--- src/rtl/regdump_controller.sv ---
// Register-file dump sequencer: strobes each debug register from FIRST_REG to LAST_REG
// and streams a five-byte frame {address, data MSB..LSB} per register over a valid/ready byte port.
module regdump_controller #(
  parameter int FIRST_REG = 0,
  parameter int LAST_REG  = 31
) (
  input  logic        clock,
  input  logic        reset,
  input  logic        start,
  input  logic        abort,
  input  logic [31:0] read_data_debug,
  input  logic        dump_ready,
  output logic [4:0]  read_address_debug,
  output logic        clock_debug,
  output logic [7:0]  dump_byte,
  output logic        dump_valid,
  output logic        busy,
  output logic        done
);

  typedef enum logic [2:0] {
    S_IDLE, S_ADDR, S_STROBE, S_CAPTURE, S_SEND, S_NEXT, S_DONE
  } state_t;

  localparam logic [4:0] FIRST_ADDR = 5'(FIRST_REG);
  localparam logic [4:0] LAST_ADDR  = 5'(LAST_REG);

  state_t      state;
  logic [31:0] word;
  logic [2:0]  byte_idx;  // index of the byte currently on dump_byte, 0 = address byte

  function automatic logic [7:0] word_byte(input logic [31:0] w, input logic [2:0] idx);
    logic [7:0] b;
    b = 8'h00;
    case (idx)
      3'd1:    b = w[31:24];
      3'd2:    b = w[23:16];
      3'd3:    b = w[15:8];
      3'd4:    b = w[7:0];
      default: b = 8'h00;
    endcase
    return b;
  endfunction

  // NOTE: every register below is updated with <= so all of them see the pre-edge
  // values of each other; blocking assignments here would create ordering races.
  always_ff @(posedge clock or negedge reset) begin
    if (!reset) begin
      state              <= S_IDLE;
      read_address_debug <= 5'd0;
      clock_debug        <= 1'b0;
      dump_byte          <= 8'h00;
      dump_valid         <= 1'b0;
      busy               <= 1'b0;
      done               <= 1'b0;
      word               <= 32'h0;
      byte_idx           <= 3'd0;
    end else if (abort && state != S_IDLE && state != S_DONE) begin
      // Partial frame is dropped; address and word keep their stale values.
      state       <= S_IDLE;
      clock_debug <= 1'b0;
      dump_valid  <= 1'b0;
      busy        <= 1'b0;
      done        <= 1'b0;
    end else begin
      case (state)
        S_IDLE: begin
          if (start) begin
            state              <= S_ADDR;
            read_address_debug <= FIRST_ADDR;
            busy               <= 1'b1;
          end
        end
        S_ADDR: begin
          state       <= S_STROBE;
          clock_debug <= 1'b1;
        end
        S_STROBE: begin
          state       <= S_CAPTURE;
          clock_debug <= 1'b0;
        end
        S_CAPTURE: begin
          state      <= S_SEND;
          word       <= read_data_debug;
          dump_byte  <= {3'b000, read_address_debug};
          dump_valid <= 1'b1;
          byte_idx   <= 3'd0;
        end
        S_SEND: begin
          if (dump_ready) begin
            if (byte_idx == 3'd4) begin
              state      <= S_NEXT;
              dump_valid <= 1'b0;
            end else begin
              byte_idx  <= byte_idx + 3'd1;
              dump_byte <= word_byte(word, byte_idx + 3'd1);
            end
          end
        end
        S_NEXT: begin
          if (read_address_debug == LAST_ADDR) begin
            state <= S_DONE;
            done  <= 1'b1;
          end else begin
            state              <= S_ADDR;
            read_address_debug <= read_address_debug + 5'd1;
          end
        end
        S_DONE: begin
          state <= S_IDLE;
          done  <= 1'b0;
          busy  <= 1'b0;
        end
        default: state <= S_IDLE;
      endcase
    end
  end

endmodule

--- config.mk ---
export PLATFORM = asap7
export DESIGN_NAME = regdump_controller
export DESIGN_NICKNAME = d
export VERILOG_FILES = /design/src/rtl/regdump_controller.sv
export SDC_FILE = /design/constraint.sdc
export NUM_CORES = 1
export LEC_CHECK = 0
export BUFFER_PORTS_ARGS = -buffer_cell BUFx3_ASAP7_75t_R
export CAP_MARGIN = 25
export CORE_AREA = 3 3 13.6 13.8
export CORNER = BC
export CTS_CLUSTER_DIAMETER = 40
export DETAILED_ROUTE_END_ITERATION = 7
export DIE_AREA = 0 0 16.6 16.8
export PLACE_DENSITY_LB_ADDON = 0.15
export SLEW_MARGIN = 10
export SYNTH_ARGS = -nofsm -noshare
export SYNTH_HDL_FRONTEND = slang
export SYNTH_SLANG_ARGS = --single-unit
--- constraint.sdc ---
# times in ps, capacitances in fF
create_clock -name clock -period 260 [get_ports clock]
set_input_delay 52 -clock clock [delete_from_list [all_inputs] [get_ports clock]]
set_output_delay 52 -clock clock [all_outputs]
set_load 10 [all_outputs]
==> flow_metrics.py, run 1 <==
metrics = {
    "status": {
        "outcome": "finished, final reports clean",
    },
    "power": {
        "switching_share_pct": 40.57,
        "intPower_uw": 847.6,
        "p_leak_nw": 25.71,
        "power.total_mw": 1.426,
        "ir_worst_vdd_v": 0.008177,
        "p_clk_share_pct": 9.3,
        "power.density_nw_per_um2": 27220,
        "p_switching_uw": 578.6,
        "seq_power_share_pct": 41.2,
        "p_comb_share_pct": 49.5,
    },
    "place": {
        "place_area_sq_um": 51.89,
        "hpwlAfterDp_um": 764.4,
        "numPortBuffers": 53,
        "gp_congestion": 0.5338,
    },
    "layout": {
        "layout_common_cells": "BUFx3 (59), DFFASRHQNx1 (55), TIEHIx1 (55)",
        "area.growth.synth_to_final_pct": 20.97,
        "layout_commonest_cell": "BUFx3",
        "antenna_cells": 0,
        "final_nets": 444,
        "fin_area_sq_um": 52.40,
        "fill_cells": 582,
        "drive_gt1_share_pct": 32.19,
    },
    "sta": {
        "relSlewSlack_pct": 55.17,
        "tightest_slew_ps": 143.5,
        "setup_tns_ps": 0,
        "rsz0062_at_grt": "false",
        "slew_violations": 0,
        "finalSetupViolCount": 0,
        "timing.final.crit_share_pct": 89.91,
        "clock_skew_ps": 5.030,
        "timing_hold_violations_final": 0,
        "fmax_mhz": 4278,
        "min_period_ps": 233.8,
    },
    "clock_tree": {
        "cts_resized": 0,
        "cts_tree": "built",
        "numCtsBuffers": 5,
        "root_buffer": "BUFx2",
        "clk_pin_slew_ps": 34,
        "postCtsSetupBuffers": 0,
        "htree_levels": 2,
        "max-clock-path-buffers": 2,
        "cts_hold_buf": 0,
        "clock_latency_ps": 45,
        "cts_sinks": 55,
    },
    "floorplan": {
        "core_sq_um": 110.9,
        "dieWidth_um": 16.60,
        "fp-row-count": 39,
        "dieHeight_um": 16.80,
        "start_util_pct": 39.07,
        "dieArea_sq_um": 278.9,
        "io_pins": 54,
    },
    "flow_run": {
        "maxCapViolations": 0,
    },
    "critical_path": {
        "crit_required_ps": 293,
        "crit_arrival_ps": 267,
        "r2r-start": "state[0]",
        "cp_cell_sequence": "INVx1, OR3x1, AO32x1, INVx3, OA21x2",
        "crit_start": "state[0]",
        "cp_max_fo": 11,
        "worstSetupPathType": "reg2reg",
        "critical-path-max-stage-delay_ps": 74,
        "endpoint_kind": "register",
        "worstRegToRegCells": 5,
        "crit_slowest_cell": "DFFASRHQNx1",
        "cp-start-kind": "register",
    },
    "yosys": {
        "syn-mean-instance-area_sq_um": 0.1439,
        "seq_area_frac_synth_pct": 48.13,
        "netlist.area_leader.share_pct": 48.13,
        "synth_xor_area_share_pct": 0.3702,
        "synthesis.area_sq_um": 43.32,
        "synth.largest_area_cell": "DFFASRHQNx1",
        "yosys_warnings": 1,
        "synth_comb_area_leader": "compound AO/OA/AOI/OAI gates",
        "synth_compound_area_share_pct": 24.54,
        "ys_types": 31,
        "synthArstFlopShare_pct": 100.0,
        "netlist_top_cells_area": "DFFASRHQNx1 (48%), AO21x1 (9.7%), NOR2x1 (5.5%)",
        "ys.flop_type": "DFFASRHQNx1",
        "synthAdderAreaFrac_pct": 0.3029,
        "ys_ff_latch": 55,
        "netlist_instances": 301,
        "yosys.area_share.simple_pct": 20.09,
    },
    "global_routing": {
        "grt_pass1_vias": 2845,
        "grt_use_total_pct": 4.204,
        "grt_max_degree": 56,
        "overflow": 0,
        "grt_pass1_wl_um": 1505,
    },
    "worst_hold_path": {
        "holdPathStages": 2,
        "hold_class": "in2reg",
        "hold_start": "read_data_debug[6]",
    },
    "routing": {
        "postRouteWirelength_um": 985,
        "avgRoutedWirePerCell_um": 2.031,
        "ant_nets": 0,
        "drt-vias-per-instance": 6.322,
        "vias": 3066,
        "dr.pass1.iters": 3,
        "drcViolationCount": 0,
        "drtIter0Drc": 48,
    },
}
[final cells by class]
type                    count  area, sq um  area share, %
clock buffers               6       0.4374         0.8347
clock inverters             1      0.07290         0.1391
inverters                  31        1.429          2.727
multi-input cells         199        19.62          37.45
flip-flops and latches     55        20.85          39.79
well taps                  78        2.274          4.341
tie cells                  55        2.406          4.591
repair buffers             60        5.307          10.13
[per-layer routing]
metal | share of wire [%] | routed length [um] | track usage [%] | up-vias
M7 | 0 | 0 | 0 | -
M6 | 0 | 0 | 0 | 0
M5 | 7.0 | 69 | 2.184 | 2
M4 | 11 | 109 | 2.305 | 30
M3 | 41 | 399 | 6.695 | 145
M2 | 41 | 406 | 9.686 | 1706
M1 | - | - | - | 1183
[cell families after synthesis]
group | Yosys count
DFF | 55
adders and majority gates | 1
AOI/OAI and AO/OA | 101
buffers and inverters | 46
other | 1
and+or+nand+nor | 96
xor gates and xnor gates | 1
[Yosys cell counts (2+ instances only)]
library cell,count
AND2x2,22
AND3x1,8
AND4x1,3
AO21x1,48
AO21x2,7
AO222x2,4
AO32x1,5
BUFx2,8
BUFx3,4
BUFx6f,3
DFFASRHQNx1,55
INVx1,29
NAND2x1,19
NAND3x1,2
NOR2x1,27
OA211x2,4
OA21x2,17
OAI21x1,5
OAI22x1,8
OR2x2,5
OR3x1,5
OR4x1,2
OR5x1,3
[state kept, by name, summed over array words and instances, names as in the netlist]
signal,cells
dump_valid,1
state,3
read_address_debug,5
byte_idx,3
busy,1
dump_byte,8
clock_debug,1
word,32
done,1
[stage by stage]
stage / utilization (%) / std cells / hold slack (ps) / setup slack (ps)
4_1_cts: 47.26 / 485 / 14.43 / 25.64
2_1_floorplan: - / 355 / 35.10 / 60.51
6_report: 47.26 / 485 / 15.30 / 26.24
3_3_place_gp: 46.80 / 478 / 46.19 / 34.62
3_5_place_dp: 46.80 / 478 / 45.96 / 31.43
5_1_grt: 47.26 / 485 / 11.02 / 18.41
[power by group through the flow]
stage	clock, mW	sequential (mW)	combinational [mW]
after detailed placement	0	0.598	0.708
final	0.132	0.588	0.706
after global placement	0	0.598	0.706
after CTS	0.136	0.589	0.710
after global routing	0.144	0.598	0.740
after floorplan	0	0.560	0.632
[final timing paths]
kind	slack, ps	to
hold / removal	15	word[6]
max in group asynchronous	202	word[1]
hold reg to reg	47	dump_valid
min in group asynchronous	15	read_address_debug[3]
setup / recovery	26	dump_byte[7]
setup reg to reg	26	dump_byte[7]
[critical path, delay by kind of cell, from the launching register on]
| kind | cells | cell delay, ps |
|---|---|---|
| AOI/OAI and AO/OA | 2 | 66 |
| buffers and inverters | 2 | 45 |
| and+or+nand+nor | 1 | 35 |
| DFF | 1 | 74 |
(Power assumes the default switching activity.)
==> run 2, diff against run 1 <==
- clock period: 260 -> 290 ps (I/O delays scaled with it)
==> run 2 against run 1 <==
  * Power decreased by 7.9%
  * Sequential power decreased by 12%
  * Critical path depth stayed put
  * Die area did not move
  * Worst setup slack improved by 40 ps
  * Clock skew decreased by 0.41 ps
  * Combinational power is 8.2% lower
  * Register-to-register slack better by 40 ps
  * Largest cell class unchanged
==> flow_metrics.py, run 2 (same netlist as run 1, synthesis figures left out) <==
metrics = {
    "worst_hold_path": {
        "hold_class": "in2reg",
    },
    "power": {
        "power.density_nw_per_um2": 24980,
        "switching_share_pct": 39.65,
        "intPower_uw": 792.9,
        "p_comb_share_pct": 49.4,
        "p_switching_uw": 521.0,
        "p_clk_share_pct": 11.4,
        "seq_power_share_pct": 39.2,
        "ir_worst_vdd_v": 0.008698,
        "p_leak_nw": 25.94,
    },
    "floorplan": {
        "core_sq_um": 110.9,
        "start_util_pct": 39.07,
        "dieHeight_um": 16.80,
        "io_pins": 54,
        "fp-row-count": 39,
        "dieWidth_um": 16.60,
        "dieArea_sq_um": 278.9,
    },
    "clock_tree": {
        "root_buffer": "BUFx2",
        "cts_hold_buf": 0,
        "max-clock-path-buffers": 2,
        "htree_levels": 2,
        "clk_pin_slew_ps": 35,
        "numCtsBuffers": 5,
        "cts_tree": "built",
        "clock_latency_ps": 44,
        "cts_sinks": 55,
        "cts_resized": 0,
        "postCtsSetupBuffers": 0,
    },
    "global_routing": {
        "grt_util_m2_pct": 9.560,
        "grt_pass1_wl_um": 1509,
        "overflow": 0,
        "use_m3_pct": 6.960,
        "grt_use_total_pct": 4.224,
        "grt_max_degree": 56,
        "gr-max-usage-layer": "M2",
        "m4_usage_pct": 2.415,
        "grt_pass1_vias": 2776,
    },
    "layout": {
        "final_nets": 444,
        "fin_area_sq_um": 52.60,
        "layout_common_cells": "BUFx3 (60), DFFASRHQNx1 (55), TIEHIx1 (55)",
        "antenna_cells": 0,
        "top_register": "word",
        "final_core_util_pct": 47.44,
        "finalNonFillerCells": 485,
        "drive_gt1_share_pct": 32.19,
        "layout_commonest_cell": "BUFx3",
        "largest_reg_flops": 32,
        "reg_top3": "word x32, dump_byte x8, read_address_debug x5",
        "area.growth.synth_to_final_pct": 21.44,
    },
    "place": {
        "place_worst_setup_slack_ps": 58.97,
        "numPortBuffers": 53,
        "place_area_sq_um": 51.83,
        "gp_congestion": 0.5277,
        "hpwlAfterDp_um": 778.3,
        "placedCellCount": 478,
    },
    "sta": {
        "min_period_ps": 224.0,
        "finalWorstSetupSlack_ps": 66.00,
        "timing.final.crit_share_pct": 77.24,
        "finalSetupViolCount": 0,
        "clock_skew_ps": 4.615,
        "timing_hold_violations_final": 0,
        "slew_violations": 0,
        "setup_tns_ps": 0,
        "tightest_slew_ps": 140.8,
        "fmax_mhz": 4464,
        "rsz0062_at_grt": "false",
        "relSlewSlack_pct": 56.01,
    },
    "critical_path": {
        "crit_required_ps": 321,
        "endpoint_kind": "register",
        "crit_arrival_ps": 255,
        "worstSetupPathType": "reg2reg",
        "cp_max_fo": 23,
        "cp-start-kind": "register",
    },
    "routing": {
        "avgRoutedWirePerCell_um": 2.031,
        "ant_nets": 0,
        "drtIter0Drc": 60,
        "postRouteWirelength_um": 985,
        "vias": 3046,
        "dr.pass1.iters": 3,
        "drcViolationCount": 0,
        "drt-vias-per-instance": 6.280,
    },
    "status": {
        "outcome": "finished, final reports clean",
    },
    "flow_run": {
        "maxCapViolations": 0,
    },
}
==> run 2: cell type report <==
class / count / area, sq um
fillers: 631 / 58.28
flip-flops and latches: 55 / 20.85
multi-input cells: 199 / 19.62
repair buffers: 60 / 5.249
tie cells: 55 / 2.406
well taps: 78 / 2.274
inverters: 31 / 1.429
clock buffers: 7 / 0.7727
==> run 2: power by group through the flow <==
| stage | Clock [mW] | Sequential, mW | Combinational [mW] |
|---|---|---|---|
| 6_report | 0.150 | 0.516 | 0.648 |
| 5_1_grt | 0.160 | 0.524 | 0.680 |
| 3_3_place_gp | 0 | 0.527 | 0.645 |
| 3_5_place_dp | 0 | 0.525 | 0.651 |
| 2_1_floorplan | 0 | 0.503 | 0.567 |
| 4_1_cts | 0.152 | 0.517 | 0.652 |
==> run 2: stage by stage <==
step	hold slack, ps	total power, mW
floorplan	41.10	1.069
global placement	46.13	1.173
detailed placement	46.92	1.176
CTS	20.54	1.322
global route	16.69	1.364
finish	21.56	1.314
==> run 2: path summary, 6_finish.rpt <==
kind	startpoint	endpoint	slack [ps]	cells past startpoint
setup / recovery	state[1]	word[22]	66	5
max in group asynchronous	reset	dump_valid	226	1
min in group asynchronous	reset	read_address_debug[4]	28	1
setup reg to reg	state[1]	word[22]	66	5
hold reg to reg	dump_valid	dump_valid	47	2
hold / removal	read_data_debug[14]	word[14]	22	2
==> run 2: critical path, stage by stage (launching register included) <==
cell,delay [ps]
DFFASRHQNx1,62
BUFx3,27
NOR2x1,12
AND3x1,42
BUFx3,38
AO21x1,20
==> run 2: layer usage <==
layer	share of wire, %	wire, um
M2	42	411
M3	41	402
M4	11	108
M5	6.3	62
M6	0	0
M7	0	0
==> run 3, diff against run 2 <==
- clock period: 290 -> 210 ps (I/O delays scaled with it)
==> run 3 against run 2 <==
  * Worst setup slack worse by 62 ps
  * Sequential power up 36%
  * Design area up 0.36%
==> flow_metrics.py, run 3 (same netlist as run 1, synthesis figures left out) <==
metrics = {
    "sta": {
        "finalSetupViolCount": 0,
        "rsz0062_at_grt": "true",
        "fmax_mhz": 4851,
        "timing.final.crit_share_pct": 98.17,
        "slew_violations": 0,
        "relSlewSlack_pct": 53.61,
        "min_period_ps": 206.2,
        "timing_hold_violations_final": 0,
        "hold_ws_ps": 1.913,
        "clock_skew_ps": 5.447,
        "tightest_slew_ps": 148.4,
    },
    "place": {
        "hpwlAfterDp_um": 756.1,
        "gp_congestion": 0.5397,
        "numPortBuffers": 53,
    },
    "clock_tree": {
        "clock_latency_ps": 45,
        "numCtsBuffers": 5,
        "postCtsSetupBuffers": 0,
        "clk_pin_slew_ps": 36,
        "cts_hold_buf": 0,
        "cts_resized": 0,
        "root_buffer": "BUFx2",
        "cts_sinks": 55,
        "max-clock-path-buffers": 2,
        "htree_levels": 2,
        "cts_tree": "built",
    },
    "power": {
        "p_leak_nw": 26.35,
        "p_clk_share_pct": 9.1,
        "seq_power_share_pct": 39.3,
        "ir_worst_vdd_v": 0.01265,
        "power.total_mw": 1.783,
        "switching_share_pct": 40.46,
        "p_comb_share_pct": 51.6,
        "power.density_nw_per_um2": 33770,
        "intPower_mw": 1.061,
        "p_switching_uw": 721.4,
    },
    "layout": {
        "layout_commonest_cell": "BUFx3",
        "area.growth.synth_to_final_pct": 21.88,
        "reg_top3": "word x32, dump_byte x8, read_address_debug x5",
        "largest_reg_flops": 32,
        "drive_gt1_share_pct": 32.93,
        "antenna_cells": 0,
        "top_register": "word",
        "layout_common_cells": "BUFx3 (61), DFFASRHQNx1 (55), TIEHIx1 (55)",
        "final_nets": 447,
        "final_core_util_pct": 47.61,
    },
    "floorplan": {
        "dieHeight_um": 16.80,
        "core_sq_um": 110.9,
        "dieWidth_um": 16.60,
        "start_util_pct": 39.07,
        "fp-row-count": 39,
        "io_pins": 54,
        "dieArea_sq_um": 278.9,
    },
    "critical_path": {
        "worstSetupPathType": "reg2reg",
        "endpoint": "word[26]",
        "r2r_end": "word[26]",
        "crit_required_ps": 240,
        "crit_arrival_ps": 236,
        "r2r-start": "state[0]",
        "cp_max_fo": 41,
        "cp-start-kind": "register",
        "endpoint_kind": "register",
        "worstRegToRegCells": 6,
        "r2r_slack_ps": 4,
        "crit_start": "state[0]",
    },
    "routing": {
        "avgRoutedWirePerCell_um": 1.994,
        "drcViolationCount": 0,
        "drtIter0Drc": 94,
        "dr.pass1.iters": 4,
        "drt-vias-per-instance": 6.322,
        "postRouteWirelength_um": 973,
        "ant_nets": 0,
        "vias": 3085,
    },
    "worst_hold_path": {
        "hold_class": "in2async",
    },
    "global_routing": {
        "grt_pass1_vias": 2775,
        "overflow": 0,
        "grt_pass1_wl_um": 1501,
        "grt_use_total_pct": 4.198,
        "grt_max_degree": 56,
    },
    "flow_run": {
        "maxCapViolations": 0,
    },
    "status": {
        "outcome": "finished, final reports clean",
    },
}
## run 3: changes by cell type in the layout (fill, tap and decap cells not counted)
cell / change
BUFx8: -1
INVx3: +1
AO32x2: +1
AO32x1: -1
BUFx2: +1
BUFx3: +1
BUFx12: -1
AND2x4: +1
BUFx6f: +2
AND2x2: -1
## run 3: final cells by class
cell class	instances	area (sq um)
Clock buffer	6	0.4374
Clock inverter	1	0.07290
Fill cell	605	58.09
Inverter	31	1.429
Multi-Input combinational cell	199	19.70
Sequential cell	55	20.85
Tap cell	78	2.274
Tie cell	55	2.406
Timing Repair Buffer	63	5.628
## run 3: power groups by stage
stage	clock (mW)	sequential, mW	combinational [mW]
global placement	0	0.714	0.914
CTS	0.167	0.702	0.919
detailed placement	0	0.712	0.917
finish	0.162	0.701	0.920
global route	0.177	0.712	0.965
floorplan	0	0.694	0.783
## run 3: routing by layer
layer  routed length, um  GRT usage [%]  vias up  part of all wire (%)
M7                     0              0        -                     0
M6                     0              0        0                     0
M5                    50          1.631        0                   5.1
M4                   114          2.581       31                    12
M3                   398          6.780      137                    41
M2                   409          9.785     1728                    42
M1                     -              -     1189                     -
## run 3: through the flow
| step | instance area [sq um] | setup slack [ps] | cells | setup TNS (ps) |
|---|---|---|---|---|
| after floorplan | 45.68 | 20.51 | 355 | 0 |
| after global placement | 52.15 | 10.23 | 481 | 0 |
| after detailed placement | 52.15 | 7.731 | 481 | 0 |
| after CTS | 52.66 | 6.841 | 488 | 0 |
| after global routing | 52.79 | -0.07472 | 488 | -0.07472 |
| final | 52.79 | 3.849 | 488 | 0 |
## run 3: worst max-delay path: stages (launching register included)
cell and delay [ps]:
DFFASRHQNx1 57, BUFx6f 23, NOR2x1 11, AND3x1 21
BUFx6f 20, AND2x2 25, AO21x1 11
## run 3: worst min path at each step
stage / startpoint / endpoint / slack [ps] / depth (start not counted)
6_report: reset / read_address_debug[4] / 2 / 1
5_1_grt: read_data_debug[25] / word[25] / 2 / 2
4_1_cts: read_data_debug[17] / word[17] / 5 / 2
3_5_place_dp: dump_valid / dump_valid / 46 / 2
3_3_place_gp: dump_valid / dump_valid / 46 / 2
2_1_floorplan: reset / busy / 25 / 0
